<file path="src/rtl/div_arbiter.sv">
// div_arbiter: round-robin arbiter sharing one multi-cycle signed fixed-point
// divider among NREQ requesters. One division in flight at a time, with
// valid/ready handshakes on both the request and response sides.
// Optional feature macro: DIV_ZERO_CHECK_EN
//   When it is defined, a d==0 request bypasses the divider, returns a
//   saturated quotient, and raises dz_flag.
// The file also contains the shared divider `div`: a restoring divider on
// magnitudes. Its done output rises WIDTH-1+FBITS cycles after start.

module div #(
  parameter int WIDTH = 32,
  parameter int FBITS = 16
) (
  input  logic             clk,
  input  logic             rst_n,
  input  logic             start,
  input  logic [WIDTH-1:0] n,
  input  logic [WIDTH-1:0] d,
  output logic             done,
  output logic [WIDTH-1:0] q,
  output logic [WIDTH-1:0] r
);
  localparam int DW = WIDTH + FBITS;
  localparam int CW = $clog2(DW + 1);

  logic [CW-1:0]    cnt_q, cnt_d;
  logic             done_q, done_d;
  logic [WIDTH-1:0] rem_q, rem_d, dm_q, dm_d;
  logic [DW-1:0]    dvd_q, dvd_d;
  logic             neg_quo_q, neg_quo_d, neg_rem_q, neg_rem_d;
  logic [WIDTH-1:0] n_mag, d_mag, src_rem, src_dm;
  logic [DW-1:0]    src_dvd;
  logic [WIDTH:0]   trial, diff;
  logic             ge;

  // One restoring step per cycle; the load cycle already performs the first step.
  always_comb begin
    // NOTE: every always_comb output is given a default first, so no path leaves a latch.
    rem_d     = rem_q;
    dvd_d     = dvd_q;
    dm_d      = dm_q;
    neg_quo_d = neg_quo_q;
    neg_rem_d = neg_rem_q;
    cnt_d     = cnt_q;
    done_d    = 1'b0;
    n_mag     = n[WIDTH-1] ? -n : n;
    d_mag     = d[WIDTH-1] ? -d : d;
    if (start) begin
      src_rem = '0;
      src_dvd = {n_mag, {FBITS{1'b0}}};
      src_dm  = d_mag;
    end else begin
      src_rem = rem_q;
      src_dvd = dvd_q;
      src_dm  = dm_q;
    end
    trial = {src_rem, src_dvd[DW-1]};
    ge    = trial >= {1'b0, src_dm};
    diff  = trial - {1'b0, src_dm};
    if (start) begin
      rem_d     = ge ? diff[WIDTH-1:0] : trial[WIDTH-1:0];
      dvd_d     = {src_dvd[DW-2:0], ge};
      dm_d      = src_dm;
      neg_quo_d = n[WIDTH-1] ^ d[WIDTH-1];
      neg_rem_d = n[WIDTH-1];
      cnt_d     = CW'(DW - 1);
    end else if (cnt_q != '0) begin
      rem_d  = ge ? diff[WIDTH-1:0] : trial[WIDTH-1:0];
      dvd_d  = {src_dvd[DW-2:0], ge};
      cnt_d  = cnt_q - CW'(1);
      done_d = (cnt_q == CW'(1));
    end
  end

  // Control state: the iteration counter and the done pulse.
  always_ff @(posedge clk) begin
    // NOTE: sequential state uses non-blocking assignments only, so every flop samples pre-edge values.
    if (!rst_n) begin
      cnt_q  <= '0;
      done_q <= 1'b0;
    end else begin
      cnt_q  <= cnt_d;
      done_q <= done_d;
    end
  end

  // Datapath registers: only read while a division is counting or done.
  always_ff @(posedge clk) begin
    // NOTE: datapath registers are deliberately not reset; control gates their use.
    rem_q     <= rem_d;
    dvd_q     <= dvd_d;
    dm_q      <= dm_d;
    neg_quo_q <= neg_quo_d;
    neg_rem_q <= neg_rem_d;
  end

  assign done = done_q;
  assign q    = neg_quo_q ? -dvd_q[WIDTH-1:0] : dvd_q[WIDTH-1:0];
  assign r    = neg_rem_q ? -rem_q : rem_q;
endmodule

module div_arbiter #(
  parameter int  WIDTH = 32,
  parameter int  FBITS = 16,
  parameter int  NREQ  = 4,
  localparam int IDW   = $clog2(NREQ)
) (
  input  logic                  clk,
  input  logic                  rst_n,
  input  logic [NREQ-1:0]       req_valid,
  output logic [NREQ-1:0]       req_ready,
  input  logic [NREQ*WIDTH-1:0] req_n,
  input  logic [NREQ*WIDTH-1:0] req_d,
  output logic                  resp_valid,
  input  logic                  resp_ready,
  output logic [IDW-1:0]        resp_id,
  output logic [WIDTH-1:0]      resp_q,
  output logic [WIDTH-1:0]      resp_r,
  output logic                  busy
`ifdef DIV_ZERO_CHECK_EN
  , output logic                dz_flag
`endif
);
  typedef enum logic [1:0] {S_IDLE, S_ISSUE, S_WAIT, S_RESP} state_t;

  state_t           state_q, state_d;
  logic [IDW-1:0]   rr_ptr_q, rr_ptr_d, id_q, id_d, resp_id_q, resp_id_d;
  logic [WIDTH-1:0] op_n_q, op_n_d, op_d_q, op_d_d;
  logic [WIDTH-1:0] resp_q_q, resp_q_d, resp_r_q, resp_r_d;
  logic             resp_valid_q, resp_valid_d;
  logic             dz_q, dz_d;
  logic             grant_vld;
  logic [IDW-1:0]   grant_id;
  logic [WIDTH-1:0] grant_n, grant_d;
  logic             div_done;
  logic [WIDTH-1:0] div_q, div_r;

  // Round-robin pick: the first valid requester at or after rr_ptr, wrapping.
  always_comb begin
    grant_vld = 1'b0;
    grant_id  = '0;
    for (int i = 0; i < NREQ; i++) begin
      if (!grant_vld && req_valid[(int'(rr_ptr_q) + i) % NREQ]) begin
        grant_vld = 1'b1;
        grant_id  = IDW'((int'(rr_ptr_q) + i) % NREQ);
      end
    end
    grant_n = req_n[grant_id*WIDTH +: WIDTH];
    grant_d = req_d[grant_id*WIDTH +: WIDTH];
  end

  // Accept is offered only in IDLE and only to the winner; it is held low during reset.
  always_comb begin
    req_ready = '0;
    if (rst_n && state_q == S_IDLE && grant_vld) req_ready[grant_id] = 1'b1;
  end

  div #(.WIDTH(WIDTH), .FBITS(FBITS)) u_div (
    .clk  (clk),
    .rst_n(rst_n),
    .start(state_q == S_ISSUE),
    .n    (op_n_q),
    .d    (op_d_q),
    .done (div_done),
    .q    (div_q),
    .r    (div_r)
  );

  // FSM next-state: grant in IDLE, pulse start in ISSUE, collect in WAIT, hold in RESP.
  always_comb begin
    state_d      = state_q;
    rr_ptr_d     = rr_ptr_q;
    id_d         = id_q;
    op_n_d       = op_n_q;
    op_d_d       = op_d_q;
    resp_valid_d = resp_valid_q;
    resp_id_d    = resp_id_q;
    resp_q_d     = resp_q_q;
    resp_r_d     = resp_r_q;
    dz_d         = dz_q;
    unique case (state_q)
      S_IDLE: begin
        if (grant_vld) begin
          op_n_d = grant_n;
          op_d_d = grant_d;
          id_d   = grant_id;
`ifdef DIV_ZERO_CHECK_EN
          if (grant_d == '0) begin
            state_d      = S_RESP;
            resp_valid_d = 1'b1;
            resp_id_d    = grant_id;
            resp_q_d     = grant_n[WIDTH-1] ? {1'b1, {(WIDTH-1){1'b0}}} : {1'b0, {(WIDTH-1){1'b1}}};
            resp_r_d     = '0;
            dz_d         = 1'b1;
          end else begin
            state_d = S_ISSUE;
          end
`else
          state_d = S_ISSUE;
`endif
        end
      end
      S_ISSUE: state_d = S_WAIT;
      S_WAIT: begin
        if (div_done) begin
          state_d      = S_RESP;
          resp_valid_d = 1'b1;
          resp_id_d    = id_q;
          resp_q_d     = div_q;
          resp_r_d     = div_r;
          dz_d         = 1'b0;
        end
      end
      S_RESP: begin
        if (resp_ready) begin
          state_d      = S_IDLE;
          resp_valid_d = 1'b0;
          rr_ptr_d     = (resp_id_q == IDW'(NREQ - 1)) ? '0 : resp_id_q + IDW'(1);
        end
      end
      default: state_d = S_IDLE;
    endcase
  end

  // All arbiter state and the registered response outputs.
  always_ff @(posedge clk) begin
    if (!rst_n) begin
      state_q      <= S_IDLE;
      rr_ptr_q     <= '0;
      id_q         <= '0;
      op_n_q       <= '0;
      op_d_q       <= '0;
      resp_valid_q <= 1'b0;
      resp_id_q    <= '0;
      resp_q_q     <= '0;
      resp_r_q     <= '0;
      dz_q         <= 1'b0;
    end else begin
      state_q      <= state_d;
      rr_ptr_q     <= rr_ptr_d;
      id_q         <= id_d;
      op_n_q       <= op_n_d;
      op_d_q       <= op_d_d;
      resp_valid_q <= resp_valid_d;
      resp_id_q    <= resp_id_d;
      resp_q_q     <= resp_q_d;
      resp_r_q     <= resp_r_d;
      dz_q         <= dz_d;
    end
  end

  assign resp_valid = resp_valid_q;
  assign resp_id    = resp_id_q;
  assign resp_q     = resp_q_q;
  assign resp_r     = resp_r_q;
  assign busy       = (state_q != S_IDLE);
`ifdef DIV_ZERO_CHECK_EN
  assign dz_flag    = dz_q;
`else
  logic unused_dz;
  assign unused_dz  = dz_q;
`endif
endmodule

</file>
<file path="config.mk">
export PLATFORM = asap7
export DESIGN_NAME = div_arbiter
export DESIGN_NICKNAME = d
export VERILOG_FILES = /design/src/rtl/div_arbiter.sv
export SDC_FILE = /design/constraint.sdc
export NUM_CORES = 1
export LEC_CHECK = 0
export BUFFER_PORTS_ARGS = -buffer_cell BUFx3_ASAP7_75t_R
export CORE_MARGIN = 1
export CORE_UTILIZATION = 55
export CORNER = WC
export DETAILED_ROUTE_END_ITERATION = 10
export GPL_TIMING_DRIVEN = 0
export PLACE_DENSITY_LB_ADDON = 0.2
export REMOVE_ABC_BUFFERS = 1
export SLEW_MARGIN = 25
export SYNTH_ARGS = -nofsm -noshare
export SYNTH_HDL_FRONTEND = slang
export SYNTH_SLANG_ARGS = --single-unit
</file>
<file path="constraint.sdc">
# times in ps, capacitances in fF
create_clock -name clk -period 890 [get_ports clk]
set_clock_uncertainty 15 [all_clocks]
set_input_delay 178 -clock clk [delete_from_list [all_inputs] [get_ports clk]]
set_output_delay 178 -clock clk [all_outputs]
set_load 0.5 [all_outputs]
</file>
# Word-level counts from Yosys, hierarchy flattened
# Cells that the tools add are included.
classes:
  n_eq_ne: 8
  n_reduce_logical: 24
  shift: 2
  n_mux: 44
  n_bitwise: 6
  n_lt_le_gt_ge: 7
  addsub: 10
ops:
  columns: ["operator", "count"]
  rows:
  - ["two-way mux 32 bit", 9]
  - ["variable part select 128 x 8 -> 32 bit", 2]
  - ["two-way mux 48 bit", 3]
  - ["negator 32 bit", 4]
  - ["greater-or-equal comparator 33 x 32 -> 1 bit", 1]
  - ["subtractor 32 bit", 1]
  - ["two-way mux 2 bit", 8]
  - ["two-way mux 1 bit", 14]
  - ["< comparator 3 x 4 -> 1 bit (second input constant)", 3]
  - ["two-way mux 6 bit", 2]
  - ["binary-select mux 1 bit (select 2 bit)", 4]
  - ["case mux 2 bit (4 select lines)", 1]
  - ["OR reduction 2 bit", 4]
  - ["== test 2 bit (second input constant)", 3]
  - ["== test 6 x 1 -> 1 bit (second input constant)", 1]
  - ["logical AND 1 bit", 6]
  - ["< comparator 2 x 3 -> 1 bit (second input constant)", 2]
  - ["AND reduction 2 bit", 3]
  - ["AND reduction 3 bit", 2]
  - ["nonzero test 2 bit", 3]
  - ["nonzero test 6 bit", 1]
  - ["subtractor 6 x 1 -> 6 bit (second input constant)", 1]
  - ["adder 2 x 1 -> 2 bit (second input constant)", 2]
  - ["adder 2 bit (second input constant)", 2]
  - ["other kinds (13)", 19]
word_totals:
  input_bits: 263
  ff_bits: 258
  wordCells: 118
  out_inout_bits: 72

# Longest topological paths before layout
# Gate-level depths: netlist of run 1.
logic_depth:
  word_depth: 19
  mapped_depth: 17
  depth_no_buf: 11

# Cells and area by module
# A second synthesis of run 1 with hierarchy kept.
unflattened:
  cells_unflattened: 2589
  hier_area_um2: 310.671
by_module_without_submodules:
  columns: ["mod", "instances", "area_each_um2", "cells_per_inst"]
  rows:
  - ["div", 1, 178.168, 1499]
  - ["div_arbiter", 1, 132.503, 1090]

# Least setup slack after synthesis of run 1
# OpenSTA, ideal clock, no wires.
synth_path:
  kind: "register to register"
  start: "register op_d_q[0]"
  end: "register u_div.rem_q[3]"
  setup_time_ps: 28.8
  required_ps: 846.2
  arrival_ps: 745.5
  synth_period_minus_slack_ps: 789.3
  path_stages_with_launch: 16
  slack_ps: 100.7
  path_cell_list: "DFFHQNx1 -> BUFx6f -> AND4x1 -> BUFx3 -> AND4x1 -> BUFx6f -> AOI21x1 -> OR3x1 -> AND2x2 -> AO21x1 -> AO221x1 -> AO211x2 -> AOI21x1 -> BUFx6f -> AND3x1 -> OA31x2"
synth_between:
  elab_chain_cells: 7
  elab_cells_between_ends: 8
  cone_classes: "2 x add/sub; 1 x order compare; 5 x mux"
synth_lines:
  columns: ["element", "line_no", "text"]
  rows:
  - ["start: declaration", "128", "logic [WIDTH-1:0] op_n_q, op_n_d, op_d_q, op_d_d;"]
  - ["start signal: assignment", "243", "op_d_q <= op_d_d;"]
  - ["negator 32 bit", "47", "d_mag = d[WIDTH-1] ? -d : d;"]
  - ["two-way mux 32 bit (*)", "47", null]
  - ["two-way mux 32 bit (*)", "48", "if (start) begin"]
  - ["subtractor 32 bit / greater-or-equal comparator 33 x 32 -> 1 bit (equally long branches)", "59, 58", null]
  - ["two-way mux 32 bit (*)", "61, 68", null]
  - ["two-way mux 32 bit", "67", "end else if (cnt_q != '0) begin"]
  - ["two-way mux 32 bit (*)", "60", "if (start) begin"]
  - ["end signal: assignment", "90", "rem_q <= rem_d;"]
  - ["end: declaration", "28", "logic [WIDTH-1:0] rem_q, rem_d, dm_q, dm_d;"]
# Mark *: on every way between the ends. The rest lies on a longest branch, timed or not. The select of a mux whose other input is x is not followed.
# A chain may end at the register's enable or synchronous reset.

# Worst setup path after layout of run 1
layout_path:
  start: "register op_d_q[4]"
  end: "register u_div.rem_q[14]"
# Same word-level chain as after synthesis.

==> metrics, run 1 <==
status=complete, no violations; R2R cell count=14; CTS hold repair buffers=0; die footprint=615.2 sq um; min Tclk post-route=872.8 ps; vias in the first global route=20470; Hold Crit Class=reg2reg; pre-CTS setup slack=-280.2 ps; die height=24.80 um; clock slew at reported path FFs=24 ps; GRT M2 Usage=between 20% and 30%; antenna-violating nets left=0; Area Growth Syn to Fin=12.78%; die width=24.80 um; via count=around 23000; total gr overflow=0; worst hold endpoint=u_div.dvd_q[45]; Worst Hold Launch=u_div.dvd_q[45]; grt M4 use=3.894%; first-pass GRT wire length=roughly 10 mm; most numerous cell in the Yosys netlist=BUFx2; ys flop type=DFFHQNx1; Worst-Margin Slew=between 150 and 200 ps; largest net degree at the start of global routing=56; vias per inst=8.276; RSZ-0062 raised after global routing=no; CP Class=reg2reg; most area-hungry cell type in the Yosys netlist=DFFHQNx1; Total Wirelength=~6.7 mm; CP startpoint kind=flip-flop; Yosys top cell area share=about a quarter; setup TNS=0 ps; register-to-register setup slack=17 ps; top achievable clock speed=1146 MHz; worst r2r dst=u_div.rem_q[14]; Arr. time, crit path=just under 1000 ps; Placer Congestion=~0.60; port bufs=334; Clock Latency Late Sink=128 ps; Final nets=~2800; Clock Path Buffers=3; Synth Instances=about 2400; Worst R2R Start=op_d_q[4]; max-slew violations=0; commonest cells in the netlist=BUFx2, AO21x1, DFFHQNx1; initial core utilization=55.47%; Max IR drop VDD=around 2.2 mV; #FFs+latches synth=258; clock root buffer=BUFx8; Ports=335; core footprint=515.6 sq um; clk sinks=between 200 and 300; worst path required time=993 ps; Worst setup EP type=flip-flop; Core Util, Final=62.57%; Slew HR=44.46%; H-tree Lvls=1; Residual DRC=0; Row Count=84; sequential area share after synthesis=between 20% and 30%; HPWL after detailed placement=5.318 mm; Synth Cell Area=286.0 sq um; GRT Total Usage=12.73%; XOR/XNOR Fraction of Synth Area=under 10%; CTS tree=done; most area-consuming cells after synthesis=DFFHQNx1, AO21x1, BUFx2; MaxCap Viol Count=0; compound-gate portion of the synthesized area=31.56%; Post-synth ARST share=0%; worst-path fanout max=15; synth warn=1; M3 usage=25.71%; setup ws final=about 17 ps; Netlist cell types=41; DRT iter0 DRCs=480; Final Hold Viols=0; Adder-Cell Fraction of Synth Area=0.6881%; number of diodes=0; grt peak-use layer=M2; Hold Path Stages=1; Cell Pwr Density=6244 mW/mm^2; Wirelength per Cell=between 2 and 2.5 um; period utilization=between 90% and 100%; LEAKAGE=4.133 uW; Final Power=2014 uW; TritonCTS Buffers=17; Avg Inst Size Synth=around 0.12 sq um; post-synthesis simple-gate area fraction=21.09%; fraction of layout cells with a size suffix above 1=49.45%; largest family of logic cells by synthesized area=compound AO/OA/AOI/OAI gates; Final setup viols=0; Pre-antenna DRT Iters=4
==> worst max-delay path by stage <==
| stage | cells after the start | start | to |
|---|---|---|---|
| 6_report | 14 | op_d_q[4] | u_div.rem_q[14] |
| 5_1_grt | 11 | u_div.rem_q[0] | resp_r[29] |
| 4_1_cts | 18 | state_q[0] | u_div.rem_q[11] |
| 3_5_place_dp | 17 | state_q[0] | u_div.rem_q[14] |
| 3_3_place_gp | 11 | state_q[0] | u_div.rem_q[14] |
| 2_1_floorplan | 11 | state_q[0] | u_div.rem_q[14] |
==> through the flow <==
step                      cells  area (sq um)  hold WS (ps)
final                      2728         322.6         64.70
after global routing       2728         322.6         68.79
after floorplan            2044         260.8         62.08
after CTS                  2718         321.7         65.21
after global placement     2546         294.9         63.61
after detailed placement   2670         312.3         65.23
==> kinds of logic (layout without fill, tap and decap cells) <==
kind of cell	after synthesis	after routing
XOR/XNOR	157	157
flip-flops	258	258
AND/OR/NAND/NOR	649	650
AO/OA/AOI/OAI	786	786
buffers and inverters	515	694
adder cells (fa/ha/maj)	15	15
==> power breakdown <==
part / total [uW] / switching, uW / internal [uW] / leakage, uW
logic: 1250 / 529 / 719 / 3.25
clock network: 223 / 102 / 120 / 0.146
registers: 540 / 110 / 430 / 0.741
total: 2010 / 741 / 1270 / 4.13
==> cell type report <==
| type | count | area [sq um] |
|---|---|---|
| Fill cell | 2722 | 193.0 |
| Inverter | 179 | 7.902 |
| Clock inverter | 6 | 0.8456 |
| Sequential cell | 258 | 75.38 |
| Tap cell | 168 | 4.899 |
| Multi-Input combinational cell | 1608 | 178.6 |
| Clock buffer | 24 | 6.342 |
| Timing Repair Buffer | 485 | 48.67 |
==> timing repair <==
action | 4_1_cts | 5_1_grt
cloned | 1 | 0
pin swaps | 5 | 6
setup buffers | 17 | 11
endpoints found under the setup margin | 33 | 30
gates resized for setup | 15 | 8
==> layout by cell type (no fill, tap or decap), types with 11 or more instances in the layout <==
cell,count
AND2x2,180
AND3x1,88
AND4x1,50
AND5x1,20
AO21x1,284
AO221x1,19
AO222x2,65
AO32x1,22
AOI21x1,29
BUFx10,15
BUFx16f,16
BUFx2,25
BUFx3,356
BUFx4f,52
BUFx6f,35
DFFHQNx1,251
INVx1,177
MAJx2,15
NAND2x1,156
NAND3x1,11
NOR2x1,43
OA211x2,188
OA21x2,82
OAI21x1,32
OR2x2,12
OR3x1,49
OR4x1,21
XNOR2x2,110
XOR2x2,47
==> registers in the layout (all words and copies together) (netlist names) <==
register	cells
op_n_q	32
rr_ptr_q	2
u_div.neg_rem_q	1
u_div.neg_quo_q	1
resp_r	32
resp_q	32
u_div.cnt_q	6
resp_valid	1
u_div.dvd_q	48
state_q	2
u_div.dm_q	32
op_d_q	32
u_div.rem_q	32
resp_id	2
id_q	2
u_div.done	1
==> worst max-delay path, cell delays in order, from the launching register on <==
cell and delay, ps:
DFFHQNx1 114, AND4x2 95, AND4x1 84, BUFx6f 46, BUFx4f 39, AND4x1 53
AOI21x1 21, OA211x2 67, AND5x1 48, AND4x1 29, AO211x2 42, AO21x2 50
BUFx12f 35, AND2x6 43, AO222x2 65
==> routing by layer <==
metal  share of wire (%)  routed length, um
M4                    11                770
M5                   3.4                226
M7                     0                  0
M6                     0                  0
M2                    37               2504
M3                    48               3196
Power figures use the tool's default switching activity.
==> run 2: changes to the inputs <==
--- a/config.mk
+++ b/config.mk
@@ -11,7 +11,7 @@
 export CORNER = WC
 export DETAILED_ROUTE_END_ITERATION = 10
 export GPL_TIMING_DRIVEN = 0
-export PLACE_DENSITY_LB_ADDON = 0.2
+export PLACE_DENSITY_LB_ADDON = 0.08
 export REMOVE_ABC_BUFFERS = 1
 export SLEW_MARGIN = 25
 export SYNTH_ARGS = -nofsm -noshare
==> metrics, run 2 (synthesized netlist as in run 1, its figures left out) <==
Worst Hold Launch=u_div.dvd_q[43]; Residual DRC=0 (unchanged); Cell Area, Placed=313.2 sq um (+0.29%); pre-CTS setup slack=-189.4 ps (+90.75 ps); max-slew violations=0 (unchanged); Row Count=84 (unchanged); DRT iter0 DRCs=594 (+24%); Cell Pwr Density=6245 mW/mm^2 (about the same); vias in the first global route=20450 (-0.093%); status=complete, no violations; Slew HR=40.28% (-4.2 points); first-pass GRT wire length=10.38 mm (-0.35%); CP startpoint kind=flip-flop; clk sinks=258 (unchanged); GRT Total Usage=12.73% (about the same); Final Cell Area=322.7 sq um (about the same); die width=24.80 um (unchanged); top achievable clock speed=1143 MHz (-0.21%); Max IR drop VDD=2.339 mV (+7.9%); Pre-antenna DRT Iters=5 (+1); vias per inst=8.203 (-0.88%); worst path required time=993 ps (about the same); Wirelength per Cell=2.474 um (+0.78%); via count=22350 (-0.99%); Final setup viols=0 (unchanged); CTS hold repair buffers=0 (unchanged); number of diodes=0 (unchanged); Clock Latency Late Sink=127 ps (-2 ps); largest net degree at the start of global routing=58 (+3.6%); CTS tree=done; Arr. time, crit path=978 ps (+2 ps); Placer Congestion=0.6064 (+0.26%); die height=24.80 um (unchanged); setup ws final=15.34 ps (-1.875 ps); Worst-Margin Slew=191.1 ps (+13.40 ps); TritonCTS Buffers=17 (unchanged); Worst setup EP type=flip-flop; initial core utilization=55.47% (unchanged); Layout fillers=2724 (+0.073%); worst-path fanout max=10 (-5); max FFs per register=48 (unchanged); LEAKAGE=4.148 uW (+0.37%); Hold Crit Class=reg2reg; RSZ-0062 raised after global routing=no; Clock Path Buffers=3 (unchanged); port bufs=334 (unchanged); Worst R2R Start=op_d_q[1]; CP Class=reg2reg; clock root buffer=BUFx8; Final nets=2810 (-0.071%); antenna-violating nets left=0 (unchanged); leading cell types in the layout, fill and taps excluded=BUFx3, AO21x1, DFFHQNx1; placed cells=2675 (+0.19%); fraction of layout cells with a size suffix above 1=49.32% (-0.14 points); Ports=335 (unchanged); min Tclk post-route=874.7 ps (+1.875 ps); Area Growth Syn to Fin=12.84% (about the same); leading cell type in the layout, fill and taps excluded=BUFx3; total gr overflow=0 (unchanged); clock slew at reported path FFs=23 ps (about the same); minimum hold slack=64.08 ps (-0.6233 ps); Critical Path Start=op_d_q[1]; period utilization=98.28% (+0.21 points); Total Wirelength=6.741 mm (+0.67%); Biggest register=u_div.dvd_q; core footprint=515.6 sq um (unchanged); H-tree Lvls=1 (unchanged); HPWL after detailed placement=5.345 mm (+0.52%); Final Hold Viols=0 (unchanged); die footprint=615.2 sq um (unchanged); MaxCap Viol Count=0 (unchanged); Finished Layout Cells=2725 (-0.11%); Final Power=2015 uW (about the same)
[run 2: cell count changes in the layout (fill, tap and decap cells not counted), sizes merged]
cell  delta
BUF      -3
[run 2: critical path: stages (launching register included)]
cell,delay (ps)
DFFHQNx1,118
AND4x2,83
BUFx2,56
AND4x1,64
OR4x1,42
BUFx2,34
NAND2x1,19
AO22x1,43
OA211x2,70
AO21x1,56
AO21x2,57
AO21x2,50
BUFx6f,37
AND2x6,48
AO222x2,64
[run 2: per-layer routing]
| layer | GRT usage, % | share of wire [%] | routed length [um] | vias to the layer above |
|---|---|---|---|---|
| M1 | - | - | - | 8684 |
| M7 | 0 | 0 | 0 | - |
| M5 | 2.618 | 3.3 | 221 | 2 |
| M2 | 29.74 | 38 | 2589 | 12050 |
| M3 | 25.60 | 47 | 3194 | 1401 |
| M4 | 3.945 | 11 | 735 | 220 |
| M6 | 0 | 0 | 0 | 0 |
[run 2: worst paths after layout]
path         slack, ps              end  cells after the start
max reg2reg         15  u_div.rem_q[14]                     14
max                 15  u_div.rem_q[14]                     14
min                 64  u_div.dvd_q[43]                      1
min reg2reg         64  u_div.dvd_q[43]                      1
[run 2: final cells by class]
cell class	instances	area, sq um	share of cell area, %
clock inverters	6	0.8456	0.2620
flip-flops and latches	258	75.38	23.36
repair buffers	483	49.08	15.21
multi-input cells	1608	178.3	55.25
inverters	179	7.888	2.444
well taps	168	4.899	1.518
clock buffers	23	6.342	1.965
[run 2: where the power goes]
group	internal (uW)	switching, uW
registers	430	110
clock network	121	102
logic	721	527
total	1270	739
[run 2: metrics by stage]
stage / TNS (ps) / util [%]
floorplan: -72421 / -
global placement: -155944 / 57.20
detailed placement: -4482 / 60.75
CTS: 0 / 62.39
global route: 0 / 62.59
finish: 0 / 62.59
[run 2: what timing repair did]
| item | 4_1_cts | 5_1_grt |
|---|---|---|
| gates cloned | 0 | 1 |
| resized for setup | 9 | 6 |
| setup endpoints to repair | 33 | 22 |
| setup buffers | 14 | 6 |
| pin swaps | 3 | 3 |
| hold endpoints to repair | 0 | 0 |
==> run 3: changes to the inputs <==
--- a/config.mk
+++ b/config.mk
@@ -6,8 +6,10 @@
 export NUM_CORES = 1
 export LEC_CHECK = 0
 export BUFFER_PORTS_ARGS = -buffer_cell BUFx3_ASAP7_75t_R
+export CELL_PAD_IN_SITES_DETAIL_PLACEMENT = 1
+export CELL_PAD_IN_SITES_GLOBAL_PLACEMENT = 2
 export CORE_MARGIN = 1
-export CORE_UTILIZATION = 55
+export CORE_UTILIZATION = 37
 export CORNER = WC
 export DETAILED_ROUTE_END_ITERATION = 10
 export GPL_TIMING_DRIVEN = 0
==> metrics, run 3 (synthesized netlist as in run 1, its figures left out) <==
worst-path fanout max=9 (-1); Total Wirelength=8.105 mm (+20%); max-slew violations=0 (unchanged); antenna-violating nets left=0 (unchanged); initial core utilization=37.42% (-18 points); port bufs=334 (unchanged); Worst R2R Start=state_q[1]; Final Power=2073 uW (+2.9%); clock root buffer=BUFx8; die width=29.80 um (+20%); CTS hold repair buffers=0 (unchanged); Pre-antenna DRT Iters=4 (-1); routed length on M2=3.484 mm (+35%); total gr overflow=0 (unchanged); Critical Path Most Common Cell=BUFx4f; Worst setup EP type=flip-flop; Core Util, Final=43.07% (-20 points); first-pass GRT wire length=12.15 mm (+17%); M4 routed WL=612 um (-17%); setup ws final=17.23 ps (+1.889 ps); Arr. time, crit path=969 ps (-8 ps); leading cell type in the layout, fill and taps excluded=BUFx3; Final nets=2844 (+1.2%); Hold Crit Class=reg2reg; die footprint=888.2 sq um (+44%); GRT Total Usage=10.58% (-2.2 points); clk sinks=258 (unchanged); leading cell types in the layout, fill and taps excluded=BUFx3, AO21x1, DFFHQNx1; period utilization=98.06% (-0.21 points); Max IR drop VDD=2.175 mV (-7.0%); number of diodes=0 (unchanged); top achievable clock speed=1146 MHz (+0.22%); largest net degree at the start of global routing=52 (-10%); min Tclk post-route=872.8 ps (-1.889 ps); M3 WL=3.738 mm (+17%); vias per inst=7.978 (-2.7%); Final setup viols=0 (unchanged); pre-CTS setup slack=-218.7 ps (-29.31 ps); R2R cell count=16 (+2); die height=29.80 um (+20%); LEAKAGE=4.226 uW (+1.9%); core footprint=764.4 sq um (+48%); H-tree Lvls=1 (unchanged); via count=22730 (+1.7%); fraction of layout cells with a size suffix above 1=50.25% (+0.94 points); CTS tree=done; DRT iter0 DRCs=514 (-13%); Worst Hold Launch=u_div.dvd_q[43]; worst path required time=987 ps (-6 ps); vias in the first global route=21580 (+5.5%); Slew HR=33.04% (-7.2 points); Row Count=102 (+21%); max FFs per register=48 (unchanged); worst r2r dst=u_div.rem_q[11]; register-to-register setup slack=17 ps (+2 ps); Area Growth Syn to Fin=15.10%; worst hold endpoint=u_div.dvd_q[43]; Final Hold Viols=0 (unchanged); clock slew at reported path FFs=25 ps (+2 ps); Clock Path Buffers=3 (unchanged); CP Class=reg2reg; MaxCap Viol Count=0 (unchanged); Slowest-stage cell, CP=DFFHQNx2; Final Cell Area=329.2 sq um (+2.0%); Placer Congestion=0.5640 (-7.0%); Wirelength per Cell=2.845 um (+15%); Cell Pwr Density=6297 mW/mm^2 (+0.84%); CP Buf/Inv Count=6 (+3); RSZ-0062 raised after global routing=no; HPWL after detailed placement=6.460 mm (+21%); Biggest register=u_div.dvd_q; Residual DRC=0 (unchanged); Cell Area, Placed=317.3 sq um (+1.3%); Critical Path Max Stage Delay=97 ps (-21 ps); status=complete, no violations; Ports=335 (unchanged); worst path cell trace=BUFx6f > NAND2x2 > BUFx4f > BUFx4f > BUFx4f > OR4x1 > AOI221x1 > AND5x2 > AND5x2 > AND4x1 > AO211x2 > AOI21x1 > BUFx6f > BUFx4f > OA21x2 > AO221x1; Clock Latency Late Sink=129 ps (+3 ps); Hold Path Stages=1 (unchanged); CP startpoint kind=flip-flop; setup TNS=0 ps (unchanged); Layout fillers=4801 (+76%); family with the most delay on the worst path=simple AND/OR/NAND/NOR gates; Worst-Margin Slew=214.3 ps (+23.16 ps); TritonCTS Buffers=18 (+1)
==> run 3: cell count changes in the layout (fill, tap and decap cells not counted), moves of 2 or more <==
| cell | previous run | this run |
|---|---|---|
| BUFx2 | 17 | 38 |
| BUFx4f | 44 | 59 |
| BUFx10 | 22 | 15 |
| BUFx6f | 40 | 47 |
| DFFHQNx1 | 251 | 247 |
| DFFHQNx2 | 4 | 8 |
| BUFx16f | 16 | 19 |
| BUFx3 | 358 | 355 |
| BUFx12 | 0 | 2 |
| INVx3 | 3 | 1 |
==> run 3: cell type report <==
cell class	count	area [sq um]	share of cell area, %
Multi-Input combinational cell	1608	178.6	54.24
Clock buffer	30	7.392	2.245
Timing Repair Buffer	516	52.28	15.88
Inverter	179	7.902	2.400
Clock inverter	2	0.1895	0.05757
Tap cell	256	7.465	2.267
Sequential cell	258	75.44	22.91
==> run 3: worst register-to-register path: stages, from the launching register on <==
cell and delay (ps):
DFFHQNx2 97, BUFx6f 37, NAND2x2 22, BUFx4f 41
BUFx4f 42, BUFx4f 41, OR4x1 68, AOI221x1 58
AND5x2 75, AND5x2 71, AND4x1 55, AO211x2 45
AOI21x1 29, BUFx6f 39, BUFx4f 35, OA21x2 42
AO221x1 46
==> run 3: per-stage QoR <==
stage,std cells,hold WS [ps]
final,2849,64.92
after global routing,2849,67.63
after CTS,2828,64.44
after detailed placement,2775,64.32
after global placement,2634,63.89
after floorplan,2044,62.08
==> run 3: worst max path at each step <==
stage               cells past startpoint      startpoint              end  slack [ps]
floorplan                              11      state_q[0]  u_div.rem_q[14]        -916
global placement                       11      state_q[0]  u_div.rem_q[14]       -1654
detailed placement                     17      state_q[0]  u_div.rem_q[14]        -219
CTS                                    13       op_d_q[0]  u_div.rem_q[11]           3
global route                           11  u_div.rem_q[1]       resp_r[29]           2
finish                                 16      state_q[1]  u_div.rem_q[11]          17
==> run 3: metal layers <==
layer	GRT usage [%]	up-vias	part of all wire, %
M7	0	-	0
M5	2.302	6	3.3
M1	-	8754	-
M3	20.83	992	46
M6	0	0	0.037
M4	3.092	224	7.6
M2	25.35	12750	43
==> run 3: timing repair <==
item	in CTS	in global routing
endpoints found under the setup margin	33	26
gates resized for setup	17	9
pin swaps	5	7
cloned	1	1
setup buffers	21	20
==> run 3: power breakdown <==
part	switching, uW	internal, uW	total (uW)
Sequential	110	430	541
Combinational	555	736	1290
Clock	103	135	238
